<file path="config.mk">
export PLATFORM = asap7
export DESIGN_NAME = alu_wb_stage
export DESIGN_NICKNAME = d
export VERILOG_FILES = /design/src/rtl/alu_wb_stage.sv
export SDC_FILE = /design/constraint.sdc
export NUM_CORES = 1
export LEC_CHECK = 0
export ABC_AREA = 1
export BUFFER_PORTS_ARGS = -buffer_cell BUFx2_ASAP7_75t_R
export CAP_MARGIN = 20
export CORE_UTILIZATION = 40
export CORNER = TC
export CTS_CLUSTER_DIAMETER = 50
export CTS_CLUSTER_SIZE = 28
export DETAILED_ROUTE_END_ITERATION = 8
export PLACE_DENSITY = 0.67
export SLEW_MARGIN = 5
export SYNTH_ARGS = -nofsm -noshare
export SYNTH_HDL_FRONTEND = slang
export SYNTH_SLANG_ARGS = --single-unit
export TNS_END_PERCENT = 5
</file>
<file path="constraint.sdc">
# times in ps, capacitances in fF
create_clock -name clk -period 650 [get_ports clk]
set_input_delay 97.5 -clock clk [delete_from_list [all_inputs] [get_ports clk]]
set_output_delay 97.5 -clock clk [all_outputs]
set_load 3 [all_outputs]
</file>
<file path="src/rtl/alu_wb_stage.sv">
// ---------------------------------------------------------------------------
// alu_wb_stage
//
// Purpose:
//   Writeback stage behind the ALU. ALU results are queued in a 2-entry
//   in-order FIFO. Each result is either written to the register file
//   through a valid/ready write port, or it is dropped when it has no
//   register target or targets XZR (rd = 31). Every entry that leaves
//   the FIFO retires one instruction. If the instruction sets flags, the
//   architectural NZCV flags are also loaded at that point. A synchronous
//   flush empties the FIFO without retiring anything.
//
// Optional feature (macro WB_FWD_EN):
//   When defined, a forwarding query port reports whether a pending write
//   targets fwd_addr and returns the youngest such result.
//   When undefined, the fwd_* ports and their logic do not exist.
//
// Ports:
//   clk, rst_n         clock; asynchronous active-low reset
//   in_valid/in_ready  ALU result handshake (in_ready = occupancy < 2)
//   in_rd, in_result   destination register and result
//   in_z/n/c/v         ALU flags
//   in_wr_en           result targets a register
//   in_set_flags       instruction updates NZCV
//   flush              synchronous pipeline flush
//   wb_valid/wb_ready  register-file write handshake
//   wb_rd, wb_data     write address / data (head of FIFO)
//   nzcv               architectural flags {N,Z,C,V}
//   retired            16-bit wrapping retired-instruction counter
//   fwd_addr/hit/data  forwarding query (WB_FWD_EN only)
// ---------------------------------------------------------------------------
module alu_wb_stage (
    input  logic        clk,
    input  logic        rst_n,
    input  logic        in_valid,
    output logic        in_ready,
    input  logic [4:0]  in_rd,
    input  logic [31:0] in_result,
    input  logic        in_z,
    input  logic        in_n,
    input  logic        in_c,
    input  logic        in_v,
    input  logic        in_wr_en,
    input  logic        in_set_flags,
    input  logic        flush,
    output logic        wb_valid,
    input  logic        wb_ready,
    output logic [4:0]  wb_rd,
    output logic [31:0] wb_data,
    output logic [3:0]  nzcv,
    output logic [15:0] retired
`ifdef WB_FWD_EN
    ,
    input  logic [4:0]  fwd_addr,
    output logic        fwd_hit,
    output logic [31:0] fwd_data
`endif
);

    // FIFO storage: two slots addressed circularly by head_q / count_q
    logic [4:0]  rd_q   [2];
    logic [4:0]  rd_d   [2];
    logic [31:0] res_q  [2];
    logic [31:0] res_d  [2];
    logic [3:0]  flg_q  [2];   // {n,z,c,v}
    logic [3:0]  flg_d  [2];
    logic        wr_q   [2];
    logic        wr_d   [2];
    logic        sf_q   [2];
    logic        sf_d   [2];

    logic        head_q, head_d;
    logic [1:0]  count_q, count_d;
    logic [3:0]  nzcv_q, nzcv_d;
    logic [15:0] retired_q, retired_d;

    logic        non_empty;
    logic        head_writes;
    logic        push;
    logic        pop;
    logic        tail;

    always_comb begin
        non_empty   = (count_q != 2'd0);
        // XZR writes are discarded: such entries never reach the write port
        head_writes = non_empty && wr_q[head_q] && (rd_q[head_q] != 5'd31);
        in_ready    = (count_q != 2'd2);
        push        = !flush && in_valid && in_ready;
        // Non-writing heads drain on their own; writing heads wait for the port
        pop         = !flush && non_empty && (!head_writes || wb_ready);
        // With count 0 the tail is the head slot, with count 1 it is the other one
        tail        = head_q ^ count_q[0];

        rd_d      = rd_q;
        res_d     = res_q;
        flg_d     = flg_q;
        wr_d      = wr_q;
        sf_d      = sf_q;
        head_d    = head_q;
        count_d   = count_q;
        nzcv_d    = nzcv_q;
        retired_d = retired_q;

        if (push) begin
            rd_d[tail]  = in_rd;
            res_d[tail] = in_result;
            flg_d[tail] = {in_n, in_z, in_c, in_v};
            wr_d[tail]  = in_wr_en;
            sf_d[tail]  = in_set_flags;
        end

        if (flush) begin
            count_d = 2'd0;
        end else begin
            count_d = count_q + {1'b0, push} - {1'b0, pop};
            head_d  = head_q ^ pop;
        end

        if (pop) begin
            retired_d = retired_q + 16'd1;
            if (sf_q[head_q]) begin
                nzcv_d = flg_q[head_q];
            end
        end
    end

    always_ff @(posedge clk or negedge rst_n) begin
        if (!rst_n) begin
            for (int i = 0; i < 2; i++) begin
                rd_q[i]  <= '0;
                res_q[i] <= '0;
                flg_q[i] <= '0;
                wr_q[i]  <= 1'b0;
                sf_q[i]  <= 1'b0;
            end
            head_q    <= 1'b0;
            count_q   <= 2'd0;
            nzcv_q    <= 4'b0000;
            retired_q <= 16'h0000;
        end else begin
            rd_q      <= rd_d;
            res_q     <= res_d;
            flg_q     <= flg_d;
            wr_q      <= wr_d;
            sf_q      <= sf_d;
            head_q    <= head_d;
            count_q   <= count_d;
            nzcv_q    <= nzcv_d;
            retired_q <= retired_d;
        end
    end

    // Flush masks the write request in the same cycle it is asserted
    assign wb_valid = head_writes && !flush;
    assign wb_rd    = non_empty ? rd_q[head_q]  : 5'd0;
    assign wb_data  = non_empty ? res_q[head_q] : 32'd0;
    assign nzcv     = nzcv_q;
    assign retired  = retired_q;

`ifdef WB_FWD_EN
    logic [1:0] slot_match;

    genvar gi;
    generate
        for (gi = 0; gi < 2; gi++) begin : g_fwd
            logic slot_valid;
            assign slot_valid = (count_q == 2'd2) ||
                                ((count_q == 2'd1) && (head_q == 1'(gi)));
            assign slot_match[gi] = slot_valid && wr_q[gi] &&
                                    (rd_q[gi] != 5'd31) && (rd_q[gi] == fwd_addr);
        end
    endgenerate

    // The slot after the head is the younger one whenever both slots are valid
    always_comb begin
        fwd_hit  = 1'b0;
        fwd_data = 32'd0;
        if (slot_match[~head_q]) begin
            fwd_hit  = 1'b1;
            fwd_data = res_q[~head_q];
        end else if (slot_match[head_q]) begin
            fwd_hit  = 1'b1;
            fwd_data = res_q[head_q];
        end
    end
`endif

endmodule

</file>
======== Yosys cells after proc, flatten, opt, wreduce, memory -nomap -nowiden ========
Index checks and enable logic that the tools add are counted.
operators by class
  $add $sub $neg .......................... 3
  reductions and logical operators ........ 13
  multiplexer cells ....................... 31
  bitwise logic cells ..................... 4
  equal/unequal tests ..................... 2
  $lt $le $gt $ge ......................... 3
operators by type and width
  kind                                                                          count
  32-bit two-way mux                                                            5
  64-bit bitwise mux                                                            1
  32-bit demux with 1-bit select                                                1
  5-bit two-way mux                                                             5
  16-bit by 1-bit adder with 16-bit output, second input constant               1
  4-bit two-way mux                                                             4
  10-bit bitwise mux                                                            1
  8-bit bitwise mux                                                             1
  1-bit logical AND                                                             8
  1-bit two-way mux                                                             7
  5-bit demux with 1-bit select                                                 1
  5-bit != test, second input constant                                          1
  2-bit bitwise mux                                                             2
  4-bit demux with 1-bit select                                                 1
  2-bit greater-or-equal comparator, second input constant                      2
  1-bit NOT with 2-bit output                                                   2
  2-bit by 1-bit adder with 2-bit output                                        1
  1-bit zero test                                                               2
  2-bit by 1-bit less-than comparator with 1-bit output, second input constant  1
  2-bit two-way mux                                                             1
  2-bit != test, second input constant                                          1
  2-bit AND reduction                                                           1
  2-bit nonzero test                                                            1
  2-bit by 1-bit subtractor with 2-bit output                                   1
  other kinds (3)                                                               4
storage, ports and cells
  output and inout port bits .............. 59
  flip-flop bits (word level) ............. 109

======== Depth between registers and ports, before layout ========
Gate-level depths: netlist of the first run.
  depth after elaboration ................. 11
  gate-level depth with buffers ........... 12
  mapped depth without buffers ............ 11

======== Least setup slack after synthesis of the first run ========
OpenSTA, ideal clock, no wires.
  path type ............................... register to output
  from .................................... register count_q[0]
  to ...................................... output wb_data[0]
  path slack .............................. 333.8 ps
  required time ........................... 552.5 ps
  cell stages (with the launch flop) ...... 6
  path buffers ............................ 2
  arrival time ............................ 218.7 ps
  cell sequence ........................... DFFASRHQNx1 AND2x2 BUFx2 BUFx2 AO21x1 AOI21x1
on the way
  cells in the longest elaborated chain, start to end .. 2
ends and longest elaborated chain
  what                      RTL line  RTL
  start: declaration        73        logic [1:0] count_q, count_d;
  start signal: assignment  147       count_q <= count_d;
  2-bit nonzero test        84        non_empty = (count_q != 2'd0);
  32-bit two-way mux        156       assign wb_data = non_empty ? res_q[head_q] : 32'd0;
  end: declaration          49        output logic [31:0] wb_data,
Every way passes these cells.

======== Final worst setup path of the first run ========
  from .................................... register head_q
  to ...................................... output wb_valid
on the way
  cells in the longest elaborated chain, start to end .. 7
  elaborated cells between the ends (all ways) .. 11
  classes of those cells .................. eq/ne (1); mux (6); bitwise (1); reduce/logical (3)
ends and longest elaborated chain
  what                                                                                       RTL line  RTL
  start: declaration                                                                         72        logic head_q, head_d;
  start signal: assignment                                                                   136       head_q <= 1'b0;
  start signal: assignment                                                                   146       head_q <= head_d;
  1-bit NOT with 2-bit output (implied by the code) *                                        86        head_writes = non_empty && wr_q[head_q] && (rd_q[head_q] != 5'd31);
  5-bit two-way mux (implied by the code) or 1-bit two-way mux (tied branches) (3 in a row)  86
  5-bit != test or 1-bit logical AND (tied branches)                                         86
  1-bit logical AND *                                                                        86
  1-bit logical AND *                                                                        154       assign wb_valid = head_writes && !flush;
  end: declaration                                                                           46        output logic wb_valid,
Every way passes the cells marked *; elsewhere a longest branch is shown, timed or not. The select of a mux whose other input is x is not followed.

==> out/qor.txt, run 1 <==
status - completed
max-cap violation count - 0
area grow syn2layout - 19.0%
Post-CTS Setup Inserts - 0
M4 WL - 107 um
initial core utilization - 40.4%
Post-synth top flop - DFFASRHQNx1
top cells by count, synth - AO21x1 (125), NOR2x1 (118), DFFASRHQNx1 (109)
top-count cell post-synth - AO21x1
Net Sw Frac - 41.9%
Net Switching - 403 uW
Ys Warns - 1
setup TNS - 0 ps
Synth Cell Area - 80.0 um2
Mapped Cells - 532
Synth top area share - 51.6%
Worst Max-Slew Pin Slew - 237 ps
async set-or-reset flop fraction in the synthesized netlist - 100%
P_leak - 58.2 nW
fmax - 2070 MHz
CTS tree - built
pre-CTS setup slack - 188 ps
DRC viols - 0
CP Data Required Time - 553 ps
cts hold-fix bufs - 0
vias in the first global route - 5157
I/O Pins - 107
CP startpoint kind - register
root buffer cell - BUFx4
Core ar. - 198 um2
Worst Setup Slack, final - 167 ps
count of cell types in the netlist - 29
IO Port Bufs - 106
Hold Vio Cnt, Final - 0
Resize count post-CTS - 0
largest cells by area after synthesis - DFFASRHQNx1 (52%), AO21x1 (14%), NOR2x1 (13%), AOI21x1 (5.5%), XOR2x2 (2.6%)
Setup Crit Path Kind - register to output pin
M2 WL - 591 um
critical path cell sequence - INVx8, NAND2x2, NAND2x2, NOR2x1, NAND2x1, OAI21x1, NOR2x1, BUFx2
Reg power frac - 41.4%
Seq/Total Area, Yosys - 51.6%
min Tclk post-route - 483 ps
via count - 5373
DR iter-0 viols - 185
hold crit path type - primary input to register
worst-path fanout max - 37
routed wl M3 - 806 um
Stages on worst setup path - 8
WHS Path Cells - 2
DRT Wirelength - 1580 um
Final Cycle Share - 74.3%
Final GP Congestion - 0.540
clock transition at the registers of the reported paths - 33 ps
post-synthesis area per instance - 0.150 um2
FF+latch count, synth - 109
TritonCTS Buffers - 9
gr usage total - 7.47%
via density per instance - 6.39
H-Tree Depth - 3
global-route wire length before repair - 2550 um
antenna cells - 0
final layout net count - 780
Internal - 560 uW
grt total ovfl - 0
die area - 261 um2
Pre-antenna DRT Iters - 3
antenna viol nets, final - 0
CP max stage cell - DFFASRHQNx1
Final setup viols - 0
post-DP HPWL - 1110 um
largest stage delay on the critical path - 137 ps
Die H - 16.1 um
delay-heaviest family, CP - flip-flops
Critical Path Sink Type - output pin
CTS sink cnt - 109
combinational fraction of design power - 48.1%
Slew Limit Fails - 0
pin count of the biggest net entering global routing - 69
WP data arrival - 385 ps
DR WL/cell - 1.88 um
RSZ-0062 raised after global routing - false
DIE WIDTH - 16.1 um
Clock Power Share - 10.5%
fraction of layout cells with a size suffix above 1 - 21.8%
Power Density - 10100 mW/mm2
R2R cell count - 10
Highest Signal Layer - M5
insertion delay of the later-clocked pin in the worst-skew pair - 68 ps
Slew HR - 26.0%
Fin Clk Skew - 4.97 ps
# rows - 52
maximum VDD drop - 0.00237 V
Synth area leader - DFFASRHQNx1
buffers plus inverters on the worst setup path - 2
Max Buffers Root-to-Sink - 2
[worst paths after layout]
path                       slack [ps]        from     endpoint
min in group asynchronous          49       rst_n    res_q[50]
setup / recovery                  167      head_q     wb_valid
max in group asynchronous         423       rst_n    res_q[56]
setup reg to reg                  205      head_q  retired[14]
hold reg to reg                    61  retired[6]   retired[6]
hold / removal                     45    in_rd[2]      rd_q[2]
[cells by family (layout without fill, tap and decap cells)]
group,after synthesis,in the layout,synth area share [%]
AO/OA/AOI/OAI,176,176,21.0
AND/OR/NAND/NOR,158,158,18.2
buffers and inverters,73,170,6.12
XOR/XNOR,15,15,3.02
flip-flops,109,109,51.6
other,1,109,0.0547
[sequential cells by signal (all words and copies together) (netlist names)]
register,count
count_q,2
flg_q,8
head_q,1
nzcv,4
rd_q,10
res_q,64
retired,16
sf_q,2
wr_q,2
[layout by cell type, fill, tap and decap left out]
| master | count |
|---|---|
| AND2x2 | 3 |
| AND3x1 | 5 |
| AND3x4 | 1 |
| AND4x1 | 3 |
| AND5x1 | 1 |
| AO21x1 | 125 |
| AO21x2 | 4 |
| AOI21x1 | 38 |
| BUFx2 | 106 |
| BUFx3 | 5 |
| BUFx4 | 9 |
| BUFx6f | 4 |
| CKINVDCx6p67 | 1 |
| DFFASRHQNx1 | 109 |
| INVx1 | 37 |
| INVx2 | 2 |
| INVx3 | 1 |
| INVx4 | 3 |
| INVx5 | 1 |
| INVx8 | 1 |
| NAND2x1 | 18 |
| NAND2x2 | 3 |
| NAND3x1 | 2 |
| NOR2x1 | 118 |
| NOR2x2 | 1 |
| NOR3x1 | 2 |
| OA21x2 | 2 |
| OAI21x1 | 7 |
| OR4x1 | 1 |
| TIEHIx1 | 109 |
| XNOR2x2 | 1 |
| XOR2x1 | 1 |
| XOR2x2 | 13 |
[power by group through the flow]
stage	registers (mW)	clock network [mW]	logic [mW]
3_5_place_dp	0.405	0	0.464
3_3_place_gp	0.403	0	0.459
4_1_cts	0.399	0.103	0.466
5_1_grt	0.404	0.109	0.489
6_report	0.399	0.101	0.463
2_1_floorplan	0.391	0	0.398
[area by class of cell]
class	count	area [um2]
timing repair buffer	114	8.68
multi-input combinational	349	33.8
inverter	40	1.88
tap	104	3.03
sequential	109	41.3
tie	109	4.77
clock inverter	6	0.787
fill	1037	103
clock buffer	10	0.991
[through the flow]
step / instance area, um2 / utilization [%] / hold slack [ps] / total power, mW / std cells
2_1_floorplan: 84.8 / - / 59.3 / 0.789 / 640
3_3_place_gp: 93.3 / 47.1 / 61.1 / 0.862 / 824
3_5_place_dp: 93.3 / 47.1 / 62.7 / 0.869 / 824
4_1_cts: 95.1 / 48.0 / 43.4 / 0.968 / 840
5_1_grt: 95.2 / 48.1 / 39.6 / 1.00 / 841
6_report: 95.2 / 48.1 / 45.4 / 0.963 / 841
[metal layers]
metal	GRT usage, %	up-vias
M4	1.83	80
M1	-	2012
M2	16.7	3010
M5	2.91	0
M3	15.2	271
M6	0	0
M7	0	-
(Power assumes the default switching activity.)
==> run 2: changes to the inputs <==
Settings changed: ABC_AREA 1 to 0, PLACE_DENSITY 0.67 to 0.69.
Clock period 650 ps to 400 ps, I/O delays scaled along.
==> run 2 against run 1 <==
Global-route usage up 0.12 points. Largest power group is now sequential cells. Largest cell class unchanged. Utilization is 1.1 points higher. Sequential share of layout area grew 0.15 points. Non-clock buffer count is 2 higher. Critical path type unchanged. Synthesized area down 1.2%. Power rose by 47%. Die area decreased by 1.0%. Combinational power increased by 27%. Cell count grew 1.2%. First-iteration DRC count down 29%. Via count grew 1.1%. Clock power increased by 91%. Highest routed layer unchanged.
==> out/qor.txt, run 2 <==
maximum VDD drop - 0.00433 V (+83%)
pre-CTS setup slack - 51.0 ps (-137 ps)
CP Data Required Time - 340 ps (-212 ps)
insertion delay of the later-clocked pin in the worst-skew pair - 66 ps (about the same)
Mapped Cells - 545 (+2.4%)
Pre-antenna DRT Iters - 4 (+1)
Final Cycle Share - 95.3%
CTS sink cnt - 109 (unchanged)
largest stage delay on the critical path - 95 ps (-42 ps)
commonest cells after routing, fill and taps aside - DFFASRHQNx1 (109), TIEHIx1 (109), BUFx2 (105)
# rows - 51 (-1.9%)
Die H - 16.1 um (-0.51%)
area of placed instances - 92.9 um2 (-0.44%)
antenna cells - 0 (unchanged)
Largest Register - res_q
P_leak - 59.5 nW (+2.2%)
gr usage total - 7.59% (+0.12 points)
largest cells by area after synthesis - DFFASRHQNx1 (52%), AO21x1 (10%), NOR2x1 (9.3%), OA211x2 (6.6%), NAND2x1 (5.3%)
Post-CTS Setup Inserts - 0 (unchanged)
grt total ovfl - 0 (unchanged)
pin count of the biggest net entering global routing - 55 (-20%)
fillcell total - 1023 (-1.4%)
final std cells w/o fill - 851 (+1.2%)
utilization after layout - 49.3% (+1.1 points)
Worst Max-Slew Pin Slew - 185 ps (-51.6 ps)
status - completed
cts hold-fix bufs - 0 (unchanged)
vias in the first global route - 5376 (+4.2%)
CP startpoint kind - register
Critical Path Sink Type - output pin
Clock Power Share - 13.6% (+3.1 points)
Reg power frac - 44.7% (+3.3 points)
Max Buffers Root-to-Sink - 2 (unchanged)
WP data arrival - 321 ps (-64 ps)
final layout net count - 793 (+1.7%)
Net Switching - 523 uW (+30%)
DIE WIDTH - 16.1 um (-0.51%)
via count - 5431 (+1.1%)
top-count cell post-synth - DFFASRHQNx1
Final GP Congestion - 0.540 (about the same)
IO Port Bufs - 106 (unchanged)
initial core utilization - 41.1% (+0.63 points)
Synth area leader - DFFASRHQNx1
DR iter-0 viols - 131 (-29%)
max-cap violation count - 0 (unchanged)
area grow syn2layout - 20.0%
buffers plus inverters on the worst setup path - 2 (unchanged)
Core ar. - 193 um2 (-2.7%)
DRC viols - 0 (unchanged)
Pwr Total - 1.41 mW (+47%)
TritonCTS Buffers - 9 (unchanged)
hold slack - 5.33 ps (-40.1 ps)
Post-synth top flop - DFFASRHQNx1
post-route cell area - 94.9 um2 (-0.35%)
H-Tree Depth - 3 (unchanged)
Slew Limit Fails - 0 (unchanged)
Ys Warns - 1 (unchanged)
die area - 258 um2 (-1.0%)
DR WL/cell - 1.85 um (-1.4%)
I/O Pins - 107 (unchanged)
CP max stage cell - DFFASRHQNx1
async set-or-reset flop fraction in the synthesized netlist - 100% (unchanged)
hold crit path type - primary input to async pin
Internal - 889 uW (+59%)
Synth Cell Area - 79.1 um2 (-1.2%)
Net Sw Frac - 37.0% (-4.8 points)
Final setup viols - 0 (unchanged)
top cells by count, synth - DFFASRHQNx1 (109), AO21x1 (91), NOR2x1 (84)
Setup Crit Path Kind - register to output pin
DP Cell Count - 836 (+1.5%)
combinational fraction of design power - 41.7% (-6.4 points)
RSZ-0062 raised after global routing - false
global-route wire length before repair - 2570 um (+1.1%)
critical path cell sequence - INVx2, OA31x2, OA211x2, BUFx2
Slew HR - 42.1% (+16 points)
post-synthesis area per instance - 0.145 um2 (-3.5%)
Synth top area share - 52.2% (+0.61 points)
Seq/Total Area, Yosys - 52.2% (+0.61 points)
count of cell types in the netlist - 24 (-17%)
post-DP HPWL - 1120 um (+1.2%)
Worst Setup Slack, final - 18.8 ps (-148 ps)
max reg flops - 64 (unchanged)
DRT Wirelength - 1580 um (-0.19%)
Power Density - 14900 mW/mm2 (+47%)
Fin Clk Skew - 4.94 ps (-0.0269 ps)
FF+latch count, synth - 109 (unchanged)
worst-path fanout max - 17 (-54%)
delay-heaviest family, CP - flip-flops
Hold Vio Cnt, Final - 0 (unchanged)
antenna viol nets, final - 0 (unchanged)
fraction of layout cells with a size suffix above 1 - 27.8% (+5.9 points)
CTS tree - built
clock transition at the registers of the reported paths - 30 ps (-2 ps)
via density per instance - 6.38 (-0.11%)
setup TNS - 0 ps (unchanged)
fmax - 2620 MHz
Resize count post-CTS - 0 (unchanged)
root buffer cell - BUFx4
min Tclk post-route - 381 ps
## run 2: cell count changes after synthesis, sizes merged, moves of 4 or more
cell / delta
XNOR2: +14
OR2: +4
OA211: +45
AO21: -38
XOR2: -14
AND2: +5
NOR2: -35
INV: +31
OR4: +5
AOI21: -36
OR3: +7
NAND2: +29
## run 2: worst paths after layout
kind	startpoint	slack, ps	cells past startpoint	end
worst max-delay path	head_q	19	4	wb_valid
worst min-delay path	rst_n	5	1	retired[7]
worst max register to register	head_q	30	7	res_q[20]
worst min register to register	nzcv[2]	69	2	nzcv[2]
max in group asynchronous	rst_n	275	2	res_q[59]
min in group clk	in_c	10	2	flg_q[5]
## run 2: power by group through the flow
stage | logic (mW) | registers [mW] | clock network [mW]
floorplan | 0.503 | 0.620 | 0
global placement | 0.579 | 0.636 | 0
detailed placement | 0.589 | 0.641 | 0
CTS | 0.592 | 0.632 | 0.198
global route | 0.620 | 0.641 | 0.207
finish | 0.588 | 0.631 | 0.193
## run 2: layout make-up
type                       count  area [um2]  share of cell area, %
clock buffer                  14        1.91                   2.01
tie                          109        4.77                   5.02
multi-input combinational    329        31.9                   33.6
clock inverter                 1      0.0875                 0.0922
inverter                      71        3.12                   3.29
timing repair buffer         116        8.79                   9.27
sequential                   109        41.3                   43.5
tap                          102        2.97                   3.13
## run 2: kinds of logic after synthesis
family	share of synthesized area (%)
DFF	52.2
and+or+nand+nor	18.7
xor gates and xnor gates	3.12
AOI/OAI and AO/OA	18.5
other	0.0553
buffers and inverters	7.35
## run 2: metal layers
metal | GRT usage (%) | routed length (um) | part of all wire (%)
M7 | 0 | 0 | 0
M6 | 0 | 0 | 0
M5 | 3.34 | 81 | 5.1
M4 | 2.08 | 115 | 7.3
M3 | 15.2 | 788 | 50
M2 | 16.7 | 589 | 37
==> run 3: changes to the inputs <==
Settings changed: PLACE_DENSITY 0.69 to 0.67.
Clock period 400 ps to 440 ps, I/O delays scaled along.
==> run 3 against run 2 <==
Sequential cell count unchanged. Wire length decreased by 3.0%. Sequential share of layout area increased by 0.15 points. Design area decreased by 0.35%. Utilization decreased by 0.17 points. Sequential power decreased by 9.4%. Global-route usage decreased by 0.21 points. Cell count decreased by 0.24%. First-iteration DRC count increased by 21%. Die area unchanged. Largest cell class unchanged. Largest power group unchanged.
==> out/qor.txt, run 3 (synthesized netlist as in run 2, its figures left out) <==
pre-CTS setup slack - 88.1 ps (+37.1 ps)
R2R setup slack - 77 ps (+47 ps)
insertion delay of the later-clocked pin in the worst-skew pair - 67 ps (about the same)
DR WL/cell - 1.80 um (-2.8%)
grt total ovfl - 0 (unchanged)
M2 WL - 560 um (-4.9%)
Final setup viols - 0 (unchanged)
hold crit path type - primary input to async pin
maximum VDD drop - 0.00457 V (+5.6%)
register area - 41.3 um2 (unchanged)
Fin Clk Skew - 4.75 ps (-0.188 ps)
P_leak - 58.9 nW (-1.0%)
Final GP Congestion - 0.554 (+2.6%)
pin count of the biggest net entering global routing - 87 (+58%)
IO Port Bufs - 106 (unchanged)
die area - 258 um2 (unchanged)
DRC viols - 0 (unchanged)
max reg flops - 64 (unchanged)
Post-CTS Setup Inserts - 0 (unchanged)
# rows - 51 (unchanged)
CP startpoint kind - register
via count - 5351 (-1.5%)
I/O Pins - 107 (unchanged)
Die H - 16.1 um (unchanged)
fmax - 2480 MHz
vias in the first global route - 5268 (-2.0%)
final layout net count - 790 (-0.38%)
H-Tree Depth - 3 (unchanged)
Highest Signal Layer - M5
fraction of layout cells with a size suffix above 1 - 27.6% (-0.19 points)
Power Density - 13400 mW/mm2 (-10%)
cts hold-fix bufs - 0 (unchanged)
via density per instance - 6.30 (-1.2%)
Worst Setup Slack, final - 36.9 ps (+18.1 ps)
Hold Vio Cnt, Final - 0 (unchanged)
TritonCTS Buffers - 9 (unchanged)
DR iter-0 viols - 158 (+21%)
max-cap violation count - 0 (unchanged)
area of the multi-input gates - 31.9 um2 (unchanged)
gr usage total - 7.38% (-0.21 points)
post-route cell area - 94.6 um2 (-0.35%)
Resize count post-CTS - 0 (unchanged)
min Tclk post-route - 403 ps
status - completed
routed wl M3 - 759 um (-3.7%)
area of placed instances - 92.7 um2 (-0.22%)
M4 WL - 117 um (+1.7%)
DRT Wirelength - 1530 um (-3.0%)
Largest Register - res_q
Critical Path Sink Type - output pin
fillcell total - 1024 (+0.098%)
Max Buffers Root-to-Sink - 2 (unchanged)
Worst Max-Slew Pin Slew - 191 ps (+5.25 ps)
global-route wire length before repair - 2510 um (-2.4%)
Slew HR - 40.4% (-1.6 points)
antenna viol nets, final - 0 (unchanged)
root buffer cell - BUFx4
CP Data Required Time - 374 ps (+34 ps)
Final Cycle Share - 91.6%
Core ar. - 193 um2 (unchanged)
clock transition at the registers of the reported paths - 30 ps (about the same)
CTS sink cnt - 109 (unchanged)
area grow syn2layout - 19.5%
commonest cells after routing, fill and taps aside - DFFASRHQNx1 (109), TIEHIx1 (109), BUFx2 (106)
setup TNS - 0 ps (unchanged)
post-DP HPWL - 1050 um (-6.1%)
CTS tree - built
Slew Limit Fails - 0 (unchanged)
antenna cells - 0 (unchanged)
RSZ-0062 raised after global routing - false
Pre-antenna DRT Iters - 3 (-1)
initial core utilization - 41.1% (unchanged)
DIE WIDTH - 16.1 um (unchanged)
WP data arrival - 337 ps (+16 ps)
Setup Crit Path Kind - register to output pin
worst-path fanout max - 43 (+26)
run 3: cell types whose count changed in the layout (fill, tap and decap cells not counted):
cell    previous run  this run
BUFx2            105       106
INVx4              1         2
BUFx6f             3         2
BUFx10             4         1
BUFx8              1         4
BUFx3              8         5
run 3: where the power goes:
group	switching (mW)	internal [mW]
Clock	0.0931	0.0718
Combinational	0.268	0.262
Sequential	0.111	0.461
run 3: per-layer routing:
layer / GRT usage (%) / vias up
M1: - / 2036
M2: 15.7 / 2961
M3: 14.9 / 268
M4: 2.15 / 86
M5: 3.58 / 0
M6: 0 / 0
M7: 0 / -
run 3: worst max-delay path, stage by stage (launching register included):
cell         delay [ps]
DFFASRHQNx1          93
BUFx3                73
NAND2x1              16
OA211x2              42
BUFx2                25
run 3: path summary, 6_finish.rpt:
check | from | to | depth (start not counted)
hold reg to reg | nzcv[3] | nzcv[3] | 2
setup / recovery | head_q | wb_data[16] | 4
setup reg to reg | head_q | res_q[20] | 7
max in group asynchronous | rst_n | rd_q[2] | 2
min in group clk | in_result[10] | res_q[10] | 2
hold / removal | rst_n | retired[14] | 1
run 3: final cells by class:
type,instances,share of cell area [%]
tie,109,5.04
multi-input combinational,329,33.8
sequential,109,43.7
inverter,71,3.30
clock buffer,14,1.79
tap,102,3.15
timing repair buffer,113,9.08
clock inverter,2,0.185
run 3: stage by stage:
step                      instances  utilization (%)  power [mW]  hold slack [ps]
after floorplan                 653                -        1.02             44.8
after global placement          833             48.1        1.10             70.7
after detailed placement        833             48.1        1.11             70.0
after CTS                       849             49.1        1.27             12.3
after global routing            849             49.1        1.32             9.77
final                           849             49.1        1.27             12.7
